===== src/rtl/ctrl_pad_reader.sv =====
// ctrl_pad_reader: polls a 4021-style game controller pad and publishes
// one 8-bit active-high button frame per poll. Four-state FSM
// (IDLE -> LATCH -> READ -> DONE) is paced by a CLK_DIV-cycle tick.
// Each READ bit has a HIGH phase and a LOW phase. The bit is sampled at
// the end of the HIGH phase, once the pad has had a full tick to settle
// after its shift edge.
module ctrl_pad_reader #(
  parameter int CLK_DIV    = 64,
  parameter int POLL_TICKS = 1000
) (
  input  logic       clk,
  input  logic       reset,
  output logic       pad_latch,
  output logic       pad_clk,
  input  logic       pad_data,
  output logic [7:0] buttons,
  output logic       valid
);

  localparam int TW = $clog2(CLK_DIV);
  // Wide enough for POLL_TICKS-1 and for the 2-tick latch count.
  localparam int PW = $clog2(POLL_TICKS + 2);

  typedef enum logic [1:0] {IDLE, LATCH, READ, DONE} state_t;
  typedef enum logic {PH_HIGH, PH_LOW} phase_t;

  state_t      state_q, state_d;
  phase_t      phase_q, phase_d;
  logic [TW-1:0] tick_q, tick_d;
  logic [PW-1:0] poll_q, poll_d;
  logic [2:0]  idx_q, idx_d;
  logic [7:0]  shift_q, shift_d;
  logic [7:0]  buttons_q, buttons_d;
  logic        sync1_q, sync1_d;
  logic        sync2_q, sync2_d;
  logic        pad_latch_q, pad_latch_d;
  logic        pad_clk_q, pad_clk_d;
  logic        valid_q, valid_d;
  logic        tick_end;

  assign tick_end = (tick_q == TW'(CLK_DIV - 1));

  // Next-state, counter, sampling and registered-output computation
  always_comb begin
    state_d   = state_q;
    phase_d   = phase_q;
    tick_d    = tick_end ? '0 : tick_q + TW'(1);
    poll_d    = poll_q;
    idx_d     = idx_q;
    shift_d   = shift_q;
    buttons_d = buttons_q;
    sync1_d   = pad_data;
    sync2_d   = sync1_q;

    case (state_q)
      IDLE: begin
        if (tick_end) begin
          if (poll_q == PW'(POLL_TICKS - 1)) begin
            state_d = LATCH;
            poll_d  = '0;
          end else begin
            poll_d = poll_q + PW'(1);
          end
        end
      end
      LATCH: begin
        if (tick_end) begin
          if (poll_q == PW'(1)) begin
            state_d = READ;
            phase_d = PH_HIGH;
            idx_d   = 3'd0;
            poll_d  = '0;
          end else begin
            poll_d = poll_q + PW'(1);
          end
        end
      end
      READ: begin
        if (tick_end) begin
          if (phase_q == PH_HIGH) begin
            shift_d[idx_q] = ~sync2_q;
            phase_d        = PH_LOW;
          end else if (idx_q == 3'd7) begin
            state_d = DONE;
          end else begin
            idx_d   = idx_q + 3'd1;
            phase_d = PH_HIGH;
          end
        end
      end
      DONE: begin
        state_d = IDLE;
        tick_d  = '0;
        poll_d  = '0;
      end
      default: begin
        state_d = IDLE;
        tick_d  = '0;
      end
    endcase

    // Buttons load on the edge that enters DONE, so they change together with valid.
    if (state_d == DONE && state_q != DONE) begin
      buttons_d = shift_d;
    end

    pad_latch_d = (state_d == LATCH);
    pad_clk_d   = !(state_d == READ && phase_d == PH_LOW);
    valid_d     = (state_d == DONE);
  end

  // State and output registers with synchronous reset
  always_ff @(posedge clk) begin
    if (reset) begin
      state_q     <= IDLE;
      phase_q     <= PH_HIGH;
      tick_q      <= '0;
      poll_q      <= '0;
      idx_q       <= 3'd0;
      shift_q     <= 8'h00;
      buttons_q   <= 8'h00;
      sync1_q     <= 1'b1;
      sync2_q     <= 1'b1;
      pad_latch_q <= 1'b0;
      pad_clk_q   <= 1'b1;
      valid_q     <= 1'b0;
    end else begin
      state_q     <= state_d;
      phase_q     <= phase_d;
      tick_q      <= tick_d;
      poll_q      <= poll_d;
      idx_q       <= idx_d;
      shift_q     <= shift_d;
      buttons_q   <= buttons_d;
      sync1_q     <= sync1_d;
      sync2_q     <= sync2_d;
      pad_latch_q <= pad_latch_d;
      pad_clk_q   <= pad_clk_d;
      valid_q     <= valid_d;
    end
  end

  assign pad_latch = pad_latch_q;
  assign pad_clk   = pad_clk_q;
  assign buttons   = buttons_q;
  assign valid     = valid_q;

endmodule


===== config.mk =====
export PLATFORM = ihp-sg13g2
export DESIGN_NAME = ctrl_pad_reader
export DESIGN_NICKNAME = d
export VERILOG_FILES = /design/src/rtl/ctrl_pad_reader.sv
export SDC_FILE = /design/constraint.sdc
export NUM_CORES = 1
export LEC_CHECK = 0
export BUFFER_PORTS_ARGS = -buffer_cell sg13g2_buf_2
export CAP_MARGIN = 20
export CORE_MARGIN = 20
export CORE_UTILIZATION = 61
export CTS_BUF_LIST = sg13g2_buf_4
export CTS_CLUSTER_DIAMETER = 30
export DETAILED_ROUTE_END_ITERATION = 16
export PLACE_DENSITY = 0.94
export SLEW_MARGIN = 5
export SYNTH_ARGS = -nofsm -noshare
export SYNTH_HDL_FRONTEND = slang
export SYNTH_SLANG_ARGS = --single-unit

===== constraint.sdc =====
create_clock -name clk -period 1.4 [get_ports clk]
set_clock_uncertainty 0.15 [all_clocks]
set_input_delay 0.28 -clock clk [delete_from_list [all_inputs] [get_ports clk]]
set_output_delay 0.28 -clock clk [all_outputs]
set_load 0.02 [all_outputs]

==> results.sh, run 1 <==
export IMPL_worstMarginPinSlew_ps=167
export IMPL_relSlewSlack_pct=93.3
export IMPL_grt_total_usage_pct=5.98
export IMPL_synthDistinctLibCells=33
export IMPL_syn2layout_area_growth_pct=19.9
export IMPL_n_antenna_cell=0
export IMPL_peakVddDrop_uv=7220
export IMPL_grt_ovfl_total=0
export IMPL_syn_inst=208
export IMPL_drc_errors=0
export IMPL_final_cells=303
export IMPL_required_ps=1350
export IMPL_die_w_um=119
export IMPL_drive_gt1_share_pct=13.5
export IMPL_h_tree_depth=3
export IMPL_max_cap_violations=0
export IMPL_row_count=20
export IMPL_post_synth_top_area_cell="dfrbpq_1"
export IMPL_yosys_top_cells_count="dfrbpq_1, nor2_1, a21oi_1"
export IMPL_worstSetupEndpointType="register"
export IMPL_drv_fanout=0
export IMPL_hold_violations=0
export IMPL_worstSetupStartpointType="register"
export IMPL_grt_pass1_vias=1609
export IMPL_synth_top_area_share_pct=55.8
export IMPL_path_max_fanout=7
export IMPL_leakage_nw=114
export IMPL_status="finished clean"
export IMPL_arrival_ps=1340
export IMPL_worstHoldPathType="primary input to register"
export IMPL_post_route_min_period_ps=1400
export IMPL_placed_area_um2=4250
export IMPL_grt_pass1_wl_mm=9.41
export IMPL_syn_area_per_cell_um2=18.2
export IMPL_dp_cells=277
export IMPL_cts_tree="built"
export IMPL_dr_first_iter_drc_count=160
export IMPL_dieArea_um2=14100
export IMPL_yosys_top_cells_area="dfrbpq_1, a21oi_1, nor2_1"
export IMPL_hold_buffers=0
export IMPL_dp_hpwl_mm=4.09
export IMPL_synth_warnings=1
export IMPL_cts_clk_slew_worst_paths_ps=50
export IMPL_synth_most_common_cell="dfrbpq_1"
export IMPL_stdcell_area_um2=4530
export IMPL_nets=303
export IMPL_start_util_pct=63.8
export IMPL_power_per_cell_area_nw_per_um2=491
export IMPL_clock_fmax_mhz=716
export IMPL_wire_per_inst_um=19.7
export IMPL_gp_congestion=0.453
export IMPL_multi_input_area_um2=1530
export IMPL_antenna_found_initial=0
export IMPL_ios=14
export IMPL_ys_ff_latch=43
export IMPL_nWellTaps=0
export IMPL_drtAntennaViolNets=0
export IMPL_slew_viol_final=0
export IMPL_first_pass_iters=4
export IMPL_period_share_pct=99.7
export IMPL_via_per_inst=5.47
export IMPL_coreArea_um2=5910
export IMPL_clockRootBuffer="buf_4"
export IMPL_clockBufferDepth=2
export IMPL_grt_max_degree=9
export IMPL_clk_latency_ps=220
export IMPL_wl_mm=5.96
export IMPL_die_h_um=119
export IMPL_netlist_area_um2=3780
export IMPL_synthFlopType="dfrbpq_1"
export IMPL_setup_tns_ps=0
export IMPL_yosysSeqAreaShare_pct=55.8
export IMPL_register_area_um2=2110
export IMPL_finalSetupViolations=0
export IMPL_cts_buffers=9
export IMPL_cts_sinks=43
export IMPL_io_buffer_count=13
export IMPL_route_vias_total=1657
export IMPL_utilization_pct=76.5
export IMPL_fillCellCount=232
export IMPL_path_class="register to register"
[critical path, cell delays in order, from the launching register on]
cell and delay (ps):
dfrbpq_2 210, nand4_1 130, buf_2 150, buf_1 80, nor2_1 110, nand4_1 190
buf_2 140, nand3_1 50, a21oi_1 70
[what timing repair did]
action,4_1_cts,5_1_grt
endpoints found under the hold margin,0,0
endpoints found under the setup margin,7,17
resized for setup,2,8
pin swaps,2,1
setup buffers,4,8
[placed cells by master (no fill, tap or decap), drive strengths merged, types with 2 or more instances in the layout]
cell and count:
nand4 9, dfrbpq 43, and2 7, a21oi 19, o21ai 4, nand3 11
xnor2 5, nor4 4, mux2 7, nand2 12, nor2b 3, buf 54
and3 4, nand2b 6, inv 13, nand3b 2, nor3 15, xor2 8
nor2 24, tiehi 43, or2 6
[cells by family after synthesis]
logic type / count (synthesis) / share of synthesized area, %
buffers and inverters: 14 / 3.75
muxes: 7 / 3.51
DFF: 43 / 55.8
AOI/OAI and AO/OA: 24 / 5.86
other: 1 / 0.192
and+or+nand+nor: 106 / 25.9
xor gates and xnor gates: 13 / 5.00
[state kept, by name, indices dropped and copies added (netlist names)]
register   flops
poll_q        10
sync2_q        1
state_q        2
pad_clk        1
phase_q        1
pad_latch      1
buttons        8
idx_q          3
sync1_q        1
valid          1
tick_q         6
shift_q        8
[final cells by class]
type                            count  share of cell area, %
Sequential cell                    43                   46.7
Multi-Input combinational cell    150                   33.9
Tie cell                           43                   6.89
Inverter                            8                  0.962
Clock buffer                        9                   2.89
Clock inverter                      5                  0.601
Timing Repair Buffer               45                   8.10
[where the power goes]
group / internal (mW) / switching [mW] / total [mW]
Combinational: 0.0127 / 0.0329 / 0.0456
Clock: 0.247 / 0.265 / 0.512
Sequential: 1.66 / 0.00476 / 1.66
Total: 1.92 / 0.302 / 2.22
[layer usage]
metal,vias up,wire (um),GRT usage (%)
Metal2,717,3400,17.0
Metal4,0,259,0
Metal1,895,-,-
Metal5,-,0,0
Metal3,45,2300,8.08
[per-stage QoR]
step	total power, mW	hold WS [ps]	setup WS [ps]
detailed placement	1.72	128	-35.9
finish	2.22	59.9	4.07
floorplan	1.71	116	68.9
global placement	1.72	121	15.4
CTS	2.22	50.8	13.8
global route	2.28	44.4	-61.4
[path summary, 6_finish.rpt]
| kind | startpoint | end | cells after the start | slack (ps) |
|---|---|---|---|---|
| min | reset | buttons[4]$_SDFFE_PP0P_ | 2 | 60 |
| max | tick_q[1]$_SDFF_PP0_ | idx_q[0]$_SDFFE_PP0P_ | 8 | 4 |
| min reg2reg | sync1_q$_SDFF_PP1_ | sync2_q$_SDFF_PP1_ | 1 | 140 |
| max reg2reg | tick_q[1]$_SDFF_PP0_ | idx_q[0]$_SDFFE_PP0P_ | 8 | 4 |
No activity file was read; power rests on OpenSTA's default activity.
==> run 2, diff against run 1 <==
Settings changed: ABC_AREA set to 1, CORE_UTILIZATION 61 to 55, PLACE_DENSITY 0.94 to 0.87.
==> run 2 against run 1 <==
Net effect: the run now ends with setup timing unresolved; utilization shrank 6.0 points; first-iteration DRC count decreased by 51%; total power rose by 0.14%; clock power rose by 2%; combinational power decreased by 7.0%; cell count increased by 12%; critical endpoint is now buttons[5]$_SDFFE_PP0P_; design area up 2.6%.
==> results.sh, run 2 <==
export IMPL_r2r_start="tick_q[0]$_SDFF_PP0_"
export IMPL_largest_register="poll_q"
export IMPL_slowest_delay_ps=200
export IMPL_die_w_um=123
export IMPL_largest_register_ffs=10
export IMPL_netlist_area_um2=3820
export IMPL_synth_warnings=1
export IMPL_synthDistinctLibCells=25
export IMPL_cts_tree="built"
export IMPL_layout_commonest_cell="tiehi"
export IMPL_syn_area_per_cell_um2=15.2
export IMPL_r2r_setup_slack_ps=-40
export IMPL_syn_inst=251
export IMPL_n_antenna_cell=0
export IMPL_route_vias_total=1800
export IMPL_hold_violations=0
export IMPL_r2r_cells=9
export IMPL_synth_compound_area_share_pct=9.13
export IMPL_period_share_pct=103
export IMPL_io_buffer_count=13
export IMPL_hold_buffers=0
export IMPL_coreArea_um2=6590
export IMPL_synth_comb_area_leader="simple AND/OR/NAND/NOR gates"
export IMPL_worstSetupStartpointType="register"
export IMPL_h_tree_depth=3
export IMPL_synth_xor_area_share_pct=0
export IMPL_die_h_um=123
export IMPL_rsz0062_at_grt="true"
export IMPL_nets=339
export IMPL_peakVddDrop_uv=3800
export IMPL_clockBufferDepth=2
export IMPL_dp_cells=315
export IMPL_crit_path_cell_trace="nand2_2 -> nor3_2 -> nand4_1 -> buf_2 -> nor3_2 -> buf_2 -> buf_8 -> o21ai_1 -> a21oi_2"
export IMPL_status="finished, violations left"
export IMPL_worstMarginPinSlew_ps=207
export IMPL_final_cells=339
export IMPL_worstSetupEndpointType="register"
export IMPL_synthFlopType="dfrbpq_1"
export IMPL_clockRootBuffer="buf_4"
export IMPL_post_synth_top_area_cell="dfrbpq_1"
export IMPL_clk_latency_ps=230
export IMPL_required_ps=1360
export IMPL_r2r_end="buttons[5]$_SDFFE_PP0P_"
export IMPL_hold_start="pad_data"
export IMPL_synth_top_area_share_pct=55.2
export IMPL_antenna_found_initial=0
export IMPL_cts_buffers=9
export IMPL_syn2layout_area_growth_pct=21.7
export IMPL_via_per_inst=5.31
export IMPL_grt_total_usage_pct=5.59
export IMPL_post_route_min_period_ps=1440
export IMPL_grt_ovfl_total=0
export IMPL_clock_fmax_mhz=695
export IMPL_first_pass_iters=4
export IMPL_synth_mux_area_fraction_pct=0
export IMPL_drive_gt1_share_pct=19.8
export IMPL_nWellTaps=0
export IMPL_ys_ff_latch=43
export IMPL_path_class="register to register"
export IMPL_critical_path_slowest_cell="dfrbpq_2"
export IMPL_drv_fanout=0
export IMPL_drc_errors=0
export IMPL_worstHoldPathType="primary input to register"
export IMPL_hold_end="sync1_q$_SDFF_PP1_"
export IMPL_synthSimpleGateAreaFrac_pct=29.1
export IMPL_utilization_pct=70.5
export IMPL_layout_common_cells="tiehi, dfrbpq_1, inv_1, nor2_1, nand2_1"
export IMPL_drt_metal2_wl_mm=3.45
export IMPL_grt_pass1_vias=1801
export IMPL_leakage_nw=146
export IMPL_grt_max_degree=9
export IMPL_finalSetupViolations=5
export IMPL_wire_per_inst_um=18.3
export IMPL_grt_pass1_wl_mm=9.74
export IMPL_fin_ws_ps=-39.1
export IMPL_ios=14
export IMPL_highest_layer="Metal4"
export IMPL_row_count=21
export IMPL_fillCellCount=305
export IMPL_power_per_cell_area_nw_per_um2=479
export IMPL_cts_sinks=43
export IMPL_yosysSeqAreaShare_pct=55.2
export IMPL_relSlewSlack_pct=91.8
export IMPL_arrival_ps=1400
export IMPL_start_util_pct=57.9
export IMPL_drtAntennaViolNets=0
export IMPL_max_cap_violations=0
export IMPL_wl_mm=6.20
export IMPL_yosys_top_cells_count="dfrbpq_1, nor2_1, nand2_1"
export IMPL_dr_wl_metal3_mm=2.60
export IMPL_whs_path_depth=2
export IMPL_gp_congestion=0.506
export IMPL_setup_tns_ps=-125
export IMPL_dp_hpwl_mm=4.53
export IMPL_path_max_fanout=8
export IMPL_cts_clk_slew_worst_paths_ps=40
export IMPL_violations="setup timing"
export IMPL_yosys_top_cells_area="dfrbpq_1, nor2_1, nand2_1"
export IMPL_slew_viol_final=0
export IMPL_metal4WireLength_um=145
export IMPL_dieArea_um2=15200
export IMPL_synth_most_common_cell="dfrbpq_1"
export IMPL_dr_first_iter_drc_count=78
==> run 2: worst max-delay path by stage <==
| stage | end | from |
|---|---|---|
| 3_5_place_dp | buttons[7]$_SDFFE_PP0P_ | tick_q[0]$_SDFF_PP0_ |
| 2_1_floorplan | buttons[2]$_SDFFE_PP0P_ | tick_q[0]$_SDFF_PP0_ |
| 3_3_place_gp | shift_q[4]$_SDFF_PP0_ | tick_q[0]$_SDFF_PP0_ |
| 6_report | buttons[5]$_SDFFE_PP0P_ | tick_q[0]$_SDFF_PP0_ |
| 4_1_cts | buttons[7]$_SDFFE_PP0P_ | tick_q[0]$_SDFF_PP0_ |
| 5_1_grt | buttons[5]$_SDFFE_PP0P_ | tick_q[0]$_SDFF_PP0_ |
==> run 2: kinds of logic after synthesis <==
family                 count (synthesis)
buffers and inverters                 38
flip-flops                            43
AND/OR/NAND/NOR                      133
AO/OA/AOI/OAI                         36
other                                  1
==> run 2: worst max-delay path: cells and delay by family (launching register included) <==
family | cells | cell delay, ps
AO/OA/AOI/OAI | 2 | 140
flip-flops | 1 | 200
buffers and inverters | 3 | 340
AND/OR/NAND/NOR | 4 | 490
==> run 2: repair_timing <==
| action | 4_1_cts | 5_1_grt |
|---|---|---|
| pin swaps | 0 | 11 |
| endpoints found under the setup margin | 1 | 28 |
| setup buffers | 0 | 10 |
| gates resized for setup | 1 | 27 |
==> run 2: final cells by class <==
class	instances	area, um^2	area share [%]
tie	43	312	6.72
sequential	43	2110	45.4
timing repair buffer	36	327	7.03
clock inverter	5	27.2	0.586
inverter	34	192	4.14
multi-input combinational	169	1550	33.3
clock buffer	9	131	2.81
==> run 2: metal layers <==
layer / track usage (%) / vias up
Metal1: - / 982
Metal2: 14.1 / 791
Metal3: 8.92 / 27
Metal4: 0 / 0
Metal5: 0 / -
==> run 2: report_power, final <==
part / total, mW / internal [mW] / switching (mW)
registers: 1.66 / 1.66 / 0.00473
logic: 0.0424 / 0.00980 / 0.0326
clock network: 0.520 / 0.247 / 0.273
==> run 2: metrics by stage <==
step	area (um^2)	worst slack (ps)	hold slack [ps]	power, mW
2_1_floorplan	4120	83.2	103	1.71
3_3_place_gp	4290	71.6	113	1.72
3_5_place_dp	4290	-22.2	119	1.72
4_1_cts	4450	1.73	53.2	2.23
5_1_grt	4650	-107	50.7	2.29
6_report	4650	-39.1	65.8	2.22
==> run 3, diff against run 2 <==
Settings changed: CORE_ASPECT_RATIO set to 0.9.
==> run 3 against run 2 <==
Net effect: the run still ends with setup timing unresolved; cell count decreased by 0.29%; first-iteration DRC count increased by 69%; non-clock buffer count down 1; die area about the same; largest cell class unchanged; worst setup slack improved by 16 ps; clock power down 3%; global-route usage increased by 0.16 points; design area decreased by 0.55%; flip-flop and latch count unchanged; sequential share of layout area grew 0.25 points; sequential power about the same.
==> results.sh, run 3 (synthesis results as in run 2) <==
export IMPL_required_ps=1340
export IMPL_clockBufferDepth=2
export IMPL_cts_sinks=43
export IMPL_status="finished, violations left"
export IMPL_period_share_pct=102
export IMPL_ios=14
export IMPL_via_per_inst=5.34
export IMPL_violations="setup timing"
export IMPL_coreArea_um2=6600
export IMPL_metal4WireLength_um=295
export IMPL_dp_cells=315
export IMPL_fin_hold_ws_ps=67.8
export IMPL_power_per_cell_area_nw_per_um2=477
export IMPL_stdcell_area_um2=4620
export IMPL_nets=338
export IMPL_hold_buffers=0
export IMPL_h_tree_depth=3
export IMPL_grt_total_usage_pct=5.75
export IMPL_drv_fanout=0
export IMPL_drc_errors=0
export IMPL_clock_fmax_mhz=703
export IMPL_route_vias_total=1804
export IMPL_die_w_um=128
export IMPL_finalSetupViolations=7
export IMPL_gp_congestion=0.473
export IMPL_drtAntennaViolNets=0
export IMPL_cts_tree="built"
export IMPL_max_cap_violations=0
export IMPL_worstSetupEndpointType="register"
export IMPL_arrival_ps=1370
export IMPL_n_antenna_cell=0
export IMPL_dieArea_um2=15200
export IMPL_wl_mm=6.08
export IMPL_post_route_min_period_ps=1420
export IMPL_final_cells=338
export IMPL_grt_ovfl_total=0
export IMPL_grt_pass1_vias=1825
export IMPL_peakVddDrop_uv=5290
export IMPL_nWellTaps=0
export IMPL_relSlewSlack_pct=92.2
export IMPL_dr_wl_metal3_mm=2.57
export IMPL_layout_commonest_cell="tiehi"
export IMPL_worstSetupStartpointType="register"
export IMPL_slew_viol_final=0
export IMPL_utilization_pct=70.0
export IMPL_path_max_fanout=8
export IMPL_setup_tns_ps=-77.3
export IMPL_grt_max_degree=9
export IMPL_worstMarginPinSlew_ps=195
export IMPL_path_class="register to register"
export IMPL_antenna_found_initial=0
export IMPL_placed_area_um2=4290
export IMPL_clockRootBuffer="buf_4"
export IMPL_largest_register_ffs=10
export IMPL_grt_pass1_wl_mm=9.89
export IMPL_first_pass_iters=4
export IMPL_cts_buffers=9
export IMPL_largest_register="poll_q"
export IMPL_io_buffer_count=13
export IMPL_die_h_um=119
export IMPL_row_count=20
export IMPL_clk_latency_ps=220
export IMPL_dp_hpwl_mm=4.62
export IMPL_drive_gt1_share_pct=16.9
export IMPL_leakage_nw=148
export IMPL_start_util_pct=57.8
export IMPL_fin_ws_ps=-23.2
export IMPL_layout_common_cells="tiehi, dfrbpq_1, nor2_1, inv_1, nand2_1"
export IMPL_drt_metal2_wl_mm=3.19
export IMPL_syn2layout_area_growth_pct=21.1
export IMPL_hold_violations=0
export IMPL_rsz0062_at_grt="true"
export IMPL_dr_first_iter_drc_count=132
export IMPL_worstHoldPathType="primary input to register"
export IMPL_cts_clk_slew_worst_paths_ps=40
export IMPL_wire_per_inst_um=18.0
export IMPL_highest_layer="Metal5"
[run 3: changes by cell type in the layout (fill, tap and decap cells not counted)]
cell,before,now
buf_2,18,16
buf_8,2,3
inv_1,35,36
inv_2,4,3
nand2_1,27,31
nand2_2,14,10
nor2_1,33,37
nor2_2,8,4
[run 3: worst paths after layout]
check | startpoint | endpoint | slack, ps | cells after the start
worst max-delay path | tick_q[0]$_SDFF_PP0_ | buttons[5]$_SDFFE_PP0P_ | -20 | 8
worst min-delay path | pad_data | sync1_q$_SDFF_PP1_ | 70 | 2
worst max register to register | tick_q[0]$_SDFF_PP0_ | buttons[5]$_SDFFE_PP0P_ | -20 | 8
worst min register to register | tick_q[0]$_SDFF_PP0_ | tick_q[0]$_SDFF_PP0_ | 120 | 1
[run 3: layout make-up]
cell class                      count  area (um^2)
Sequential cell                    43         2110
Fill cell                         311         1980
Multi-Input combinational cell    169         1520
Timing Repair Buffer               35          332
Tie cell                           43          312
Inverter                           34          191
Clock buffer                        9          131
Clock inverter                      5         27.2
[run 3: critical path, cell delays in order, from the launching register on]
cell and delay, ps:
dfrbpq_2 200, nand2_2 60, nor3_2 140, nand4_1 180
buf_2 130, nor3_2 170, buf_8 140, o21ai_1 70
a21oi_2 60
[run 3: repair_timing]
action	in CTS	in global routing
gates resized for setup	0	21
pin swaps	1	6
setup buffers	1	8
setup endpoints to repair	4	26
hold endpoints to repair	0	0
[run 3: per-layer routing]
layer	up-vias	global-route usage, %
Metal2	761	14.2
Metal5	-	0
Metal4	5	0.124
Metal3	61	9.23
Metal1	977	-
[run 3: where the power goes]
part | internal [mW] | switching [mW]
Sequential | 1.66 | 0.00384
Clock | 0.247 | 0.259
Combinational | 0.00816 | 0.0302
[run 3: metrics by stage]
stage               power [mW]  setup WS (ps)
floorplan                 1.71           83.2
global placement          1.72           69.5
detailed placement        1.72          -2.21
CTS                       2.22           24.7
global route              2.27          -90.8
finish                    2.21          -23.2
